File: src/rtl/vcpu_alu_seq.sv
`default_nettype none
// ============================================================================
// vcpu_alu_seq : registered valid/ready ALU with iterative shift-add multiply
// Revision 1.0
// ============================================================================
module vcpu_alu_seq #(
   parameter int WIDTH      = 8,
   parameter int MUL_ENABLE = 1
) (
   input  logic             clk,
   input  logic             nreset,
   input  logic             in_valid,
   output logic             in_ready,
   input  logic [2:0]       op,
   input  logic [WIDTH-1:0] a,
   input  logic [WIDTH-1:0] b,
   output logic             out_valid,
   input  logic             out_ready,
   output logic [WIDTH-1:0] c,
   output logic [WIDTH-1:0] c_hi,
   output logic             flag_eq,
   output logic             flag_zero,
   output logic             flag_carry,
   output logic             flag_neg
);

   localparam int   CNT_W  = $clog2(WIDTH);
   localparam logic MUL_EN = (MUL_ENABLE != 0);

   localparam logic [2:0] OP_ADD = 3'b000;
   localparam logic [2:0] OP_SUB = 3'b001;
   localparam logic [2:0] OP_AND = 3'b010;
   localparam logic [2:0] OP_OR  = 3'b011;
   localparam logic [2:0] OP_XOR = 3'b100;
   localparam logic [2:0] OP_SHL = 3'b101;
   localparam logic [2:0] OP_SHR = 3'b110;
   localparam logic [2:0] OP_MUL = 3'b111;

   typedef enum logic [1:0] {
      ST_IDLE = 2'd0,
      ST_MUL  = 2'd1,
      ST_DONE = 2'd2
   } state_t;

   state_t               state_q, state_d;
   logic [WIDTH-1:0]     a_q, a_d, b_q, b_d;
   logic [WIDTH-1:0]     mplier_q, mplier_d;
   logic [2*WIDTH-1:0]   acc_q, acc_d, mcand_q, mcand_d;
   logic [CNT_W-1:0]     cnt_q, cnt_d;
   logic [WIDTH-1:0]     c_q, c_d, c_hi_q, c_hi_d;
   logic                 eq_q, eq_d, zero_q, zero_d, carry_q, carry_d, neg_q, neg_d;

   logic [WIDTH:0]       alu_sum, alu_diff, alu_shl, alu_shr;
   logic [WIDTH-1:0]     alu_res;
   logic                 alu_carry;
   logic [2*WIDTH-1:0]   mul_next;

   // Single-cycle ops; the extra bit of each extended vector carries out the
   // carry/borrow/shifted-out bit. Amounts above WIDTH shift everything out.
   always_comb begin
      alu_sum   = {1'b0, a} + {1'b0, b};
      alu_diff  = {1'b0, a} - {1'b0, b};
      alu_shl   = {1'b0, a} << b;
      alu_shr   = {a, 1'b0} >> b;
      alu_res   = '0;
      alu_carry = 1'b0;
      case (op)
         OP_ADD: begin alu_res = alu_sum[WIDTH-1:0];  alu_carry = alu_sum[WIDTH];  end
         OP_SUB: begin alu_res = alu_diff[WIDTH-1:0]; alu_carry = alu_diff[WIDTH]; end
         OP_AND: alu_res = a & b;
         OP_OR:  alu_res = a | b;
         OP_XOR: alu_res = a ^ b;
         OP_SHL: begin alu_res = alu_shl[WIDTH-1:0]; alu_carry = alu_shl[WIDTH]; end
         OP_SHR: begin alu_res = alu_shr[WIDTH:1];   alu_carry = alu_shr[0];     end
         default: begin alu_res = '0; alu_carry = 1'b0; end
      endcase
   end

   assign mul_next = acc_q + (mplier_q[0] ? mcand_q : '0);

   always_comb begin
      state_d  = state_q;
      a_d      = a_q;
      b_d      = b_q;
      mplier_d = mplier_q;
      acc_d    = acc_q;
      mcand_d  = mcand_q;
      cnt_d    = cnt_q;
      c_d      = c_q;
      c_hi_d   = c_hi_q;
      eq_d     = eq_q;
      zero_d   = zero_q;
      carry_d  = carry_q;
      neg_d    = neg_q;
      case (state_q)
         ST_IDLE: begin
            if (in_valid) begin
               a_d = a;
               b_d = b;
               if ((op == OP_MUL) && MUL_EN) begin
                  acc_d    = '0;
                  mcand_d  = {{WIDTH{1'b0}}, a};
                  mplier_d = b;
                  cnt_d    = '0;
                  state_d  = ST_MUL;
               end else begin
                  c_d     = alu_res;
                  c_hi_d  = '0;
                  eq_d    = (a == b);
                  zero_d  = (alu_res == '0);
                  carry_d = alu_carry;
                  neg_d   = alu_res[WIDTH-1];
                  state_d = ST_DONE;
               end
            end
         end
         ST_MUL: begin
            acc_d    = mul_next;
            mcand_d  = mcand_q << 1;
            mplier_d = mplier_q >> 1;
            cnt_d    = cnt_q + CNT_W'(1);
            // Last partial product is folded straight into the result registers.
            if (cnt_q == CNT_W'(WIDTH-1)) begin
               c_d     = mul_next[WIDTH-1:0];
               c_hi_d  = mul_next[2*WIDTH-1:WIDTH];
               eq_d    = (a_q == b_q);
               zero_d  = (mul_next == '0);
               carry_d = (mul_next[2*WIDTH-1:WIDTH] != '0);
               neg_d   = mul_next[WIDTH-1];
               state_d = ST_DONE;
            end
         end
         ST_DONE: begin
            if (out_ready) state_d = ST_IDLE;
         end
         default: state_d = ST_IDLE;
      endcase
   end

   always_ff @(posedge clk or negedge nreset) begin
      if (!nreset) begin
         state_q  <= ST_IDLE;
         a_q      <= '0;
         b_q      <= '0;
         mplier_q <= '0;
         acc_q    <= '0;
         mcand_q  <= '0;
         cnt_q    <= '0;
         c_q      <= '0;
         c_hi_q   <= '0;
         eq_q     <= 1'b0;
         zero_q   <= 1'b0;
         carry_q  <= 1'b0;
         neg_q    <= 1'b0;
      end else begin
         state_q  <= state_d;
         a_q      <= a_d;
         b_q      <= b_d;
         mplier_q <= mplier_d;
         acc_q    <= acc_d;
         mcand_q  <= mcand_d;
         cnt_q    <= cnt_d;
         c_q      <= c_d;
         c_hi_q   <= c_hi_d;
         eq_q     <= eq_d;
         zero_q   <= zero_d;
         carry_q  <= carry_d;
         neg_q    <= neg_d;
      end
   end

   assign in_ready   = (state_q == ST_IDLE);
   assign out_valid  = (state_q == ST_DONE);
   assign c          = c_q;
   assign c_hi       = c_hi_q;
   assign flag_eq    = eq_q;
   assign flag_zero  = zero_q;
   assign flag_carry = carry_q;
   assign flag_neg   = neg_q;

endmodule
`default_nettype wire

File: config.mk
export PLATFORM = asap7
export DESIGN_NAME = vcpu_alu_seq
export DESIGN_NICKNAME = d
export VERILOG_FILES = /design/src/rtl/vcpu_alu_seq.sv
export SDC_FILE = /design/constraint.sdc
export NUM_CORES = 1
export LEC_CHECK = 0
export BUFFER_PORTS_ARGS = -buffer_cell BUFx2_ASAP7_75t_R
export CORE_MARGIN = 1
export CORE_UTILIZATION = 57
export CORNER = TC
export DETAILED_ROUTE_END_ITERATION = 6
export GPL_TIMING_DRIVEN = 0
export HOLD_SLACK_MARGIN = 6.0
export PLACE_DENSITY_LB_ADDON = 0.2
export SLEW_MARGIN = 20
export SYNTH_ARGS = -nofsm -noshare
export SYNTH_HDL_FRONTEND = slang
export SYNTH_SLANG_ARGS = --single-unit
export TNS_END_PERCENT = 10
File: constraint.sdc
# times in ps, capacitances in fF
create_clock -name clk -period 715 [get_ports clk]
set_input_delay 143 -clock clk [delete_from_list [all_inputs] [get_ports clk]]
set_output_delay 143 -clock clk [all_outputs]
set_load 2 [all_outputs]
==> results of run 1 <==
==> Yosys cell counts, drive strengths merged, types with 5 or more instances <==
library cell and n:
AOI21 28, OR2 22, OR3 40, AOI22 5, AND4 7, AND2 23
MAJ 27, AND5 6, NAND2 47, AO32 11, BUF 74, OAI22 12
OR4 8, AND3 30, OA21 27, OA211 26, AO21 81, NOR2 53
AO221 10, XNOR2 31, DFFASRHQN 80, INV 62, XOR2 23, OAI21 28
==> through the flow <==
step | cell area, µm² | std cells | util [%] | setup slack, ps | total power [µW]
6_report | 115 | 1031 | 64.7 | 201 | 873
5_1_grt | 115 | 1031 | 64.7 | 194 | 902
4_1_cts | 115 | 1031 | 64.7 | 204 | 870
3_5_place_dp | 113 | 1015 | 63.7 | 130 | 790
3_3_place_gp | 113 | 1013 | 63.3 | 131 | 785
2_1_floorplan | 107 | 879 | - | 161 | 716
==> final timing paths <==
| check | end | cells after the start |
|---|---|---|
| max | flag_zero$_DFFE_PN0P_ | 13 |
| min | mplier_q[3]$_DFFE_PN0P_ | 1 |
| max reg2reg | flag_zero$_DFFE_PN0P_ | 9 |
| min reg2reg | mplier_q[3]$_DFFE_PN0P_ | 1 |
| max in group asynchronous | acc_q[5]$_DFFE_PN0P_ | 3 |
| min in group asynchronous | mcand_q[13]$_DFFE_PN0P_ | 1 |
==> critical path: stages <==
cell and delay (ps):
BUFx2 25, BUFx2 41, BUFx3 38, AND2x2 27, FAx1 33, MAJx2 40
MAJx2 31, XNOR2x2 30, OA211x2 28, AND4x1 30, AND4x1 32, AND5x1 42
AO221x2 23
==> power by group through the flow <==
stage	Combinational (µW)	Sequential (µW)	Clock, µW
after floorplan	461	255	0
after global placement	523	261	0
after detailed placement	528	262	0
after CTS	529	258	83.0
after global routing	553	262	86.8
final	532	258	82.9
==> state kept, by name, indices dropped and copies added, names as in the netlist, 2 cells and up <==
register  count
cnt_q         3
b_q           8
a_q           8
c_hi          8
state_q       2
c             7
mcand_q      16
mplier_q      8
acc_q        16
==> layout make-up <==
class | count | area (µm²) | area share, %
clock inverters | 7 | 0.875 | 0.760
flip-flops and latches | 80 | 30.3 | 26.4
well taps | 98 | 2.86 | 2.48
plain buffers | 74 | 5.76 | 5.01
repair buffers | 38 | 3.28 | 2.85
inverters | 62 | 2.71 | 2.36
multi-input cells | 583 | 64.8 | 56.3
tie cells | 80 | 3.50 | 3.04
clock buffers | 9 | 0.919 | 0.798
==> logic make-up (layout without fill, tap and decap cells) <==
logic type	Yosys count	after routing	synth area share, %
flip-flops	80	80	29.3
XOR/XNOR	54	54	8.42
AO/OA/AOI/OAI	254	254	28.5
AND/OR/NAND/NOR	245	245	21.6
adder cells (fa/ha/maj)	30	30	4.01
buffers and inverters	136	190	8.17
other	1	80	0.0422
==> metal layers <==
layer | vias to the layer above | track usage (%) | wire, µm
M1 | 2974 | - | -
M2 | 4476 | 30.2 | 900
M3 | 559 | 22.7 | 1130
M4 | 34 | 3.08 | 291
M5 | 0 | 1.94 | 32
M6 | 0 | 0 | 0
M7 | - | 0 | 0
==> cells in the final DEF (no fill, tap or decap), types with 23 or more instances in the layout <==
cell type	n
TIEHIx1	80
XOR2x2	23
AND2x2	23
XNOR2x2	26
AND3x1	30
OR3x1	40
DFFASRHQNx1	80
NOR2x1	52
AOI21x1	28
AO21x1	79
MAJx2	27
OAI21x1	28
BUFx2	100
NAND2x1	47
INVx1	62
OA21x2	27
OA211x2	26
==> flow_summary.json, run 1 <==
{
  "power-per-cell-area_nw_per_um2": 7590,
  "cell_internal_pwr_uw": 495,
  "floorplan.initialDensity_pct": 58.3,
  "path_max_fanout": 10,
  "count_of_nets_after_finishing": 954,
  "synthesis.area_per_instance_um2": 0.130,
  "max_slew_margin_pct": 74.1,
  "global_route.usage.total_pct": 11.8,
  "crit_path_end_kind": "register",
  "wire_length_of_the_first_global_routing_pass_um": 3660,
  "placeable_core_region_um2": 178,
  "postSynth.asyncResetShare_pct": 100,
  "seqPwrFrac_pct": 29.6,
  "drtAntennaViolNets": 0,
  "synth.largest_area_cell": "DFFASRHQNx1",
  "clk_transition_reported_paths_ps": 28,
  "final_layout_size_suffix_gt1_share_pct": 34.5,
  "placementRows": 49,
  "firstDrtPassIters": 4,
  "combPwrFrac_pct": 60.9,
  "synth.ff_latch_count": 80,
  "post-synth-top-area-fraction_pct": 29.3,
  "clock-sinks": 80,
  "dr.first_iter.drc_count": 228,
  "tightest_slew_ps": 82.8,
  "synthToLayoutAreaGrowth_pct": 11.0,
  "cts_inserted_buffers": 9,
  "r2r-start": "acc_q[3]$_DFFE_PN0P_",
  "htree_levels": 3,
  "switching_share_pct": 43.3,
  "via_count_of_the_first_global_routing_pass": 7037,
  "root_buffer_selected_by_cts": "BUFx4",
  "die_w_um": 15.5,
  "power.switching_uw": 378,
  "globalRouteOverflowTotal": 0,
  "min_path_type": "reg -> reg",
  "ys.flop_type": "DFFASRHQNx1",
  "r2r_setup_slack_ps": 294,
  "dr_total_vias": 8043,
  "clkPwrFrac_pct": 9.5,
  "synth_top_cells_by_area": "DFFASRHQNx1 29%, AO21x1 6.7%, BUFx2 4.6%",
  "whs_ps": 52.1,
  "total_leakage_power_uw": 0.0818,
  "post_synth_instance_area_um2": 104,
  "period_share_pct": 71.9,
  "data_required_time_at_the_worst_endpoint_ps": 768,
  "ctsLongestPathBuffers": 2,
  "worst_ep_arrival_time_ps": 567,
  "drc": 0,
  "setup.worst_path.start": "b[0]",
  "final-setup-viol-count": 0,
  "timing.final.crit_period_ps": 514,
  "rsz0062_at_grt": "false",
  "holdBufCountCts": 0,
  "timing_max_transition_violations_final": 0,
  "dp_hpwl_um": 1830,
  "portion_of_the_post_synthesis_area_used_by_sequential_elements_pct": 29.3,
  "critical_path.startpoint_type": "primary input",
  "maximum_number_of_pins_on_one_net_before_global_route_repair": 33,
  "timing.clock.skew_ps": 7.06,
  "fmaxAchievable_ghz": 1.94,
  "status": "completed",
  "finalWeightedCongestion": 0.584,
  "die-height_um": 15.5,
  "drt-wirelength-per-cell_um": 2.28,
  "filler_cell_count": 1003,
  "fin_setup_tns_ps": 0,
  "yosysWarningCount": 1,
  "vias_per_cell": 7.80,
  "fp.dieArea_um2": 240,
  "number_of_port_buffers": 36,
  "num_antenna_cells": 0,
  "cts_setup_buffers": 0,
  "ir_drop_uv": 2550,
  "post_synth_num_cell_types": 46,
  "syn-instance-count": 800,
  "hold_path_startpoint": "mplier_q[4]$_DFFE_PN0P_",
  "postRouteWirelength_um": 2350,
  "cts_repair_resize_count": 0,
  "critical_path_class": "in -> reg",
  "finalHoldViolations": 0,
  "floorplan.io_pins": 45,
  "worst_skew_pair.late_latency_ps": 70,
  "cts_tree": "built",
  "max_cap_violations": 0
}
Note: power is estimated with default switching activity, not from simulation.
==> run 2, diff against run 1 <==
Settings changed: ABC_AREA set to 1.
Clock period 715 ps to 510 ps, I/O delays scaled along.
==> run 2 against run 1 <==
Cell area rose by 4.7%; via count fell by 1.4%; clock skew fell by 1.8 ps; critical endpoint unchanged; die area rose by 4.5%; largest cell class unchanged; critical path depth rose by 4; combinational power fell by 2%; clock-buffer cell count rose by 3; global-route usage fell by 0.076 points; largest power group unchanged; routed wire length fell by 0.89%.
==> flow_summary.json, run 2 <==
{
  "vias_per_cell": 6.98,
  "drc": 0,
  "r2r_setup_slack_ps": 110,
  "m3_wirelength_um": 1240,
  "rsz0062_at_grt": "false",
  "status": "completed",
  "largest_registers_in_the_final_layout": "acc_q x16, mcand_q x16",
  "tightest_slew_ps": 94.8,
  "floorplan.io_pins": 45,
  "via_count_of_the_first_global_routing_pass": 7224,
  "post_synth_num_cell_types": 39,
  "yosysWarningCount": 1,
  "r2r_cells": 9,
  "max_cap_violations": 0,
  "dpl_cell_area_um2": 118,
  "critical_path.reg2reg.endpoint": "c_hi[3]$_DFFE_PN0P_",
  "synth_top_cells_by_area": "DFFASRHQNx1 28%, NOR2x1 11%, AO21x1 7.8%",
  "number_of_port_buffers": 33,
  "finalWeightedCongestion": 0.595,
  "fin_total_pwr_uw": 953,
  "total_leakage_power_uw": 0.0887,
  "power-per-cell-area_nw_per_um2": 7910,
  "crit_path_end_kind": "register",
  "synth.ff_latch_count": 80,
  "placementRows": 50,
  "critical_path_class": "in -> reg",
  "die-height_um": 15.8,
  "globalRouteOverflowTotal": 0,
  "worst_ep_arrival_time_ps": 464,
  "fin_setup_tns_ps": 0,
  "clk_transition_reported_paths_ps": 27,
  "cts_repair_resize_count": 0,
  "cts_tree": "built",
  "timing.final.crit_period_ps": 404,
  "drt-wirelength-per-cell_um": 2.05,
  "firstDrtPassIters": 4,
  "holdBufCountCts": 0,
  "maximum_number_of_pins_on_one_net_before_global_route_repair": 30,
  "htree_levels": 3,
  "count_of_nets_after_finishing": 1057,
  "drtAntennaViolNets": 0,
  "global_route.usage.total_pct": 11.8,
  "r2r-start": "state_q[1]$_DFFE_PN0P_",
  "floorplan.initialDensity_pct": 58.7,
  "portion_of_the_post_synthesis_area_used_by_sequential_elements_pct": 27.8,
  "num_antenna_cells": 0,
  "postSynth.asyncResetShare_pct": 100,
  "path_max_fanout": 8,
  "max_slew_margin_pct": 70.4,
  "min_path_type": "in -> async",
  "finalHoldViolations": 0,
  "worst_skew_pair.late_latency_ps": 67,
  "placeable_core_region_um2": 186,
  "wirelength_m2_um": 838,
  "timing.clock.skew_ps": 5.22,
  "synthToLayoutAreaGrowth_pct": 10.5,
  "dr.first_iter.drc_count": 170,
  "post_synth_instance_area_um2": 109,
  "timing_max_transition_violations_final": 0,
  "yosysMostFrequentCell": "NOR2x1",
  "wire_length_of_the_first_global_routing_pass_um": 3690,
  "root_buffer_selected_by_cts": "BUFx4",
  "post_synth_most_frequent_cells": "139 x NOR2x1, 130 x INVx1, 97 x AO21x1",
  "commonest_non_fill_non_tap_cells_in_the_layout": "139 x NOR2x1, 130 x INVx1, 97 x AO21x1, 80 x DFFASRHQNx1, 80 x TIEHIx1",
  "data_required_time_at_the_worst_endpoint_ps": 570,
  "synth.largest_area_cell": "DFFASRHQNx1",
  "die_w_um": 15.8,
  "critical_path.startpoint_type": "primary input",
  "finalInstanceArea_um2": 121,
  "fmaxAchievable_ghz": 2.47,
  "final_layout_size_suffix_gt1_share_pct": 20.3,
  "ir_drop_uv": 2670,
  "layout.cells.most_common": "NOR2x1",
  "cts_setup_buffers": 0,
  "dp_hpwl_um": 1910,
  "syn-instance-count": 906,
  "postRouteWirelength_um": 2330,
  "ys.flop_type": "DFFASRHQNx1",
  "post-synth-top-area-fraction_pct": 27.8,
  "period_share_pct": 79.3,
  "ctsLongestPathBuffers": 2,
  "synthesis.area_per_instance_um2": 0.120,
  "final-setup-viol-count": 0,
  "dr_total_vias": 7931,
  "clock-sinks": 80,
  "cts_inserted_buffers": 9,
  "m4_length_um": 223,
  "fp.dieArea_um2": 251
}
run 2: cell types whose count changed in the layout (fill, tap and decap cells not counted), moves of 24 or more:
cell     before  now
BUFx2       100   70
OAI21x1      28   72
OA211x2      26    2
OR3x1        40   12
NOR2x1       52  139
INVx1        62  130
AOI21x1      28   56
MAJx2        27    1
run 2: logic make-up (layout without fill, tap and decap cells):
logic type | count (synthesis) | in the layout | synth area share, %
and+or+nand+nor | 328 | 328 | 29.3
AOI/OAI and AO/OA | 268 | 268 | 26.3
buffers and inverters | 176 | 227 | 8.60
DFF | 80 | 80 | 27.8
xor gates and xnor gates | 49 | 49 | 7.27
adders and majority gates | 4 | 4 | 0.682
other | 1 | 80 | 0.0401
run 2: where the power goes:
part / leakage, µW / total, µW / switching [µW] / internal, µW
Combinational: 0.0737 / 520 / 290 / 230
Clock: 0.00222 / 125 / 71.5 / 53.7
Sequential: 0.0127 / 308 / 58.5 / 249
Total: 0.0887 / 953 / 420 / 533
run 2: worst max-delay path by stage:
stage                     from  slack [ps]  cells after the start               endpoint
after global routing      b[1]          98                     17  flag_zero$_DFFE_PN0P_
final                     b[1]         106                     17  flag_zero$_DFFE_PN0P_
after detailed placement  b[1]          33                     16  flag_zero$_DFFE_PN0P_
after CTS                 b[1]         107                     17  flag_zero$_DFFE_PN0P_
after global placement    b[1]          37                     16  flag_zero$_DFFE_PN0P_
after floorplan           b[0]          85                     14  flag_zero$_DFFE_PN0P_
run 2: worst max-delay path, stage by stage:
cell and delay [ps]:
BUFx2 23, BUFx2 37, NAND2x1 32, AOI21x1 15, OAI21x1 23, FAx1 33, NAND2x1 28, AND2x2 26
OAI21x1 11, NAND2x1 18, AOI21x1 15, NAND2x1 20, NOR2x1 17, NAND3x1 16, NOR2x1 14, AOI21x1 16
AOI21x1 13
run 2: cell type report:
cell class | instances | area (µm²)
Tap cell | 100 | 2.92
Clock buffer | 12 | 1.37
Buffer | 41 | 3.40
Timing Repair Buffer | 35 | 3.06
Fill cell | 1073 | 65.4
Sequential cell | 80 | 30.3
Inverter | 135 | 5.98
Clock inverter | 4 | 0.642
Multi-Input combinational cell | 649 | 69.3
Tie cell | 80 | 3.50
run 2: per-layer routing:
metal	track usage (%)	vias to the layer above	share of wire (%)
M7	0	-	0
M6	0	0	0
M5	1.88	0	1.4
M4	2.19	39	9.6
M3	25.9	385	53
M2	26.7	4420	36
M1	-	3087	-
run 2: per-stage QoR:
step | std cells | worst slack [ps] | hold WS, ps | utilization (%)
2_1_floorplan | 985 | 84.6 | 54.0 | -
3_3_place_gp | 1118 | 36.8 | 55.3 | 63.4
3_5_place_dp | 1120 | 33.4 | 56.2 | 63.7
4_1_cts | 1136 | 107 | 37.9 | 64.8
5_1_grt | 1136 | 97.6 | 35.3 | 64.8
6_report | 1136 | 106 | 37.5 | 64.8
==> run 3, diff against run 2 <==
Settings changed: CORE_UTILIZATION 57 to 56.
Clock period 510 ps to 330 ps, I/O delays scaled along.
==> run 3 against run 2 <==
The flow now finishes with violations (setup timing); worst setup slack got worse by 170 ps; clock-buffer cell count fell by 1; critical path depth fell by 2; register-to-register slack got worse by 170 ps; first-iteration DRC count rose by 4.1%; final cell count rose by 1.1%.
==> flow_summary.json, run 3 (same netlist as run 2, synthesis figures left out) <==
{
  "crit_path_end_kind": "register",
  "cts_tree": "built",
  "wire_length_of_the_first_global_routing_pass_um": 3750,
  "timing.final.crit_period_ps": 392,
  "dpl_cell_area_um2": 119,
  "htree_levels": 3,
  "worst_ep_arrival_time_ps": 438,
  "r2r_setup_slack_ps": -62,
  "path_buf_inv": 3,
  "clk_transition_reported_paths_ps": 26,
  "critical_path.startpoint_type": "register",
  "power-per-cell-area_nw_per_um2": 12000,
  "tightest_slew_ps": 89.1,
  "synthToLayoutAreaGrowth_pct": 11.8,
  "drtAntennaViolNets": 0,
  "critPathTopFamily": "simple AND/OR/NAND/NOR gates",
  "count_of_nets_after_finishing": 1068,
  "die-height_um": 16.0,
  "max_slew_margin_pct": 72.2,
  "fmaxAchievable_ghz": 2.55,
  "globalRouteOverflowTotal": 0,
  "filler_cell_count": 1131,
  "period_share_pct": 119,
  "placeable_core_region_um2": 191,
  "fp.dieArea_um2": 255,
  "max_cap_violations": 0,
  "largest_registers_in_the_final_layout": "acc_q x16, mcand_q x16",
  "critical_path.reg2reg.endpoint": "flag_carry$_DFFE_PN0P_",
  "cts_inserted_buffers": 9,
  "data_required_time_at_the_worst_endpoint_ps": 376,
  "dr_total_vias": 8134,
  "vias_per_cell": 7.09,
  "maximum_number_of_pins_on_one_net_before_global_route_repair": 33,
  "timing_max_transition_violations_final": 0,
  "ir_drop_uv": 3980,
  "min_path_type": "in -> async",
  "drc": 0,
  "finalInstanceArea_um2": 122,
  "final-setup-viol-count": 25,
  "failed_checks": "setup timing",
  "post-route-worst-setup-slack_ps": -61.6,
  "via_count_of_the_first_global_routing_pass": 7345,
  "pre_cts_ws_ps": -92.1,
  "finalWeightedCongestion": 0.606,
  "clock-sinks": 80,
  "total_leakage_power_uw": 0.0916,
  "commonest_non_fill_non_tap_cells_in_the_layout": "135 x NOR2x1, 126 x INVx1, 97 x AO21x1, 80 x DFFASRHQNx1, 80 x TIEHIx1",
  "dp_hpwl_um": 1920,
  "final_layout_size_suffix_gt1_share_pct": 22.2,
  "drt-wirelength-per-cell_um": 2.09,
  "firstDrtPassIters": 3,
  "crit_path_max_incr_delay_ps": 63,
  "critical_path_class": "reg -> reg",
  "timing.clock.skew_ps": 4.86,
  "placementRows": 51,
  "floorplan.io_pins": 45,
  "floorplan.initialDensity_pct": 57.1,
  "r2r_cells": 15,
  "postRouteWirelength_um": 2400,
  "die_w_um": 16.0,
  "status": "finished with violations",
  "finalHoldViolations": 0,
  "num_antenna_cells": 0,
  "dr.first_iter.drc_count": 177,
  "global_route.usage.total_pct": 11.9,
  "ctsLongestPathBuffers": 2,
  "number_of_port_buffers": 33,
  "finish.utilization_pct": 63.8,
  "timing.critical_path.slowest_stage_cell": "DFFASRHQNx1",
  "root_buffer_selected_by_cts": "BUFx4",
  "r2r-start": "mplier_q[0]$_DFFE_PN0P_",
  "worst_skew_pair.late_latency_ps": 65,
  "cp_cell_sequence": "BUFx12 > BUFx12f > NOR2x1 > NAND2x2 > OAI21x1 > BUFx3 > AOI21x1 > NOR3x1 > OAI21x1 > NAND2x1 > NAND2x1 > NOR2x1 > NAND2x1 > NOR3x1 > OAI21x1",
  "rsz0062_at_grt": "true",
  "layout.cells.most_common": "NOR2x1",
  "path_max_fanout": 10
}
==> run 3: repair_timing <==
action,4_1_cts,5_1_grt
pin swaps,5,11
hold endpoints to repair,17,0
setup endpoints to repair,49,42
gates cloned,0,0
setup buffers,6,4
resized for setup,10,3
hold buffers,1,0
==> run 3: metal layers <==
layer	track usage, %	vias up	wire length [µm]
M6	0	0	0
M5	2.02	0	33
M4	2.54	37	224
M1	-	3109	-
M3	25.4	432	1260
M2	27.7	4556	880
M7	0	-	0
==> run 3: metrics by stage <==
step / hold slack (ps) / total power (µW) / std cells / TNS [ps]
after global routing: 14.7 / 1520 / 1148 / -1053
after CTS: 16.7 / 1460 / 1144 / -609
after detailed placement: 55.9 / 1290 / 1122 / -1468
after global placement: 55.4 / 1280 / 1120 / -1363
final: 16.5 / 1460 / 1148 / -727
after floorplan: 44.8 / 1170 / 985 / -218
==> run 3: worst max path at each step <==
| stage | from | endpoint | slack, ps | depth (start not counted) |
|---|---|---|---|---|
| global route | mplier_q[0]$_DFFE_PN0P_ | flag_carry$_DFFE_PN0P_ | -76 | 14 |
| floorplan | mplier_q[0]$_DFFE_PN0P_ | flag_carry$_DFFE_PN0P_ | -32 | 14 |
| CTS | mplier_q[0]$_DFFE_PN0P_ | flag_carry$_DFFE_PN0P_ | -61 | 14 |
| global placement | b[1] | flag_zero$_DFFE_PN0P_ | -90 | 16 |
| detailed placement | b[1] | flag_zero$_DFFE_PN0P_ | -92 | 16 |
| finish | mplier_q[0]$_DFFE_PN0P_ | flag_carry$_DFFE_PN0P_ | -62 | 15 |
==> run 3: power by group <==
part	total [µW]	leakage [µW]	switching, µW	internal (µW)
Combinational	824	0.0773	458	366
Sequential	473	0.0127	87.7	385
Clock	168	0.00167	106	62.1
Total	1460	0.0916	651	813
==> run 3: cell type report <==
cell class,instances,area (µm²),share of cell area (%)
multi-input cells,649,70.0,57.4
flip-flops and latches,80,30.3,24.9
inverters,135,6.15,5.05
repair buffers,46,4.01,3.29
plain buffers,41,3.59,2.94
tie cells,80,3.50,2.87
well taps,102,2.97,2.44
clock buffers,11,1.06,0.873
clock inverters,4,0.379,0.311
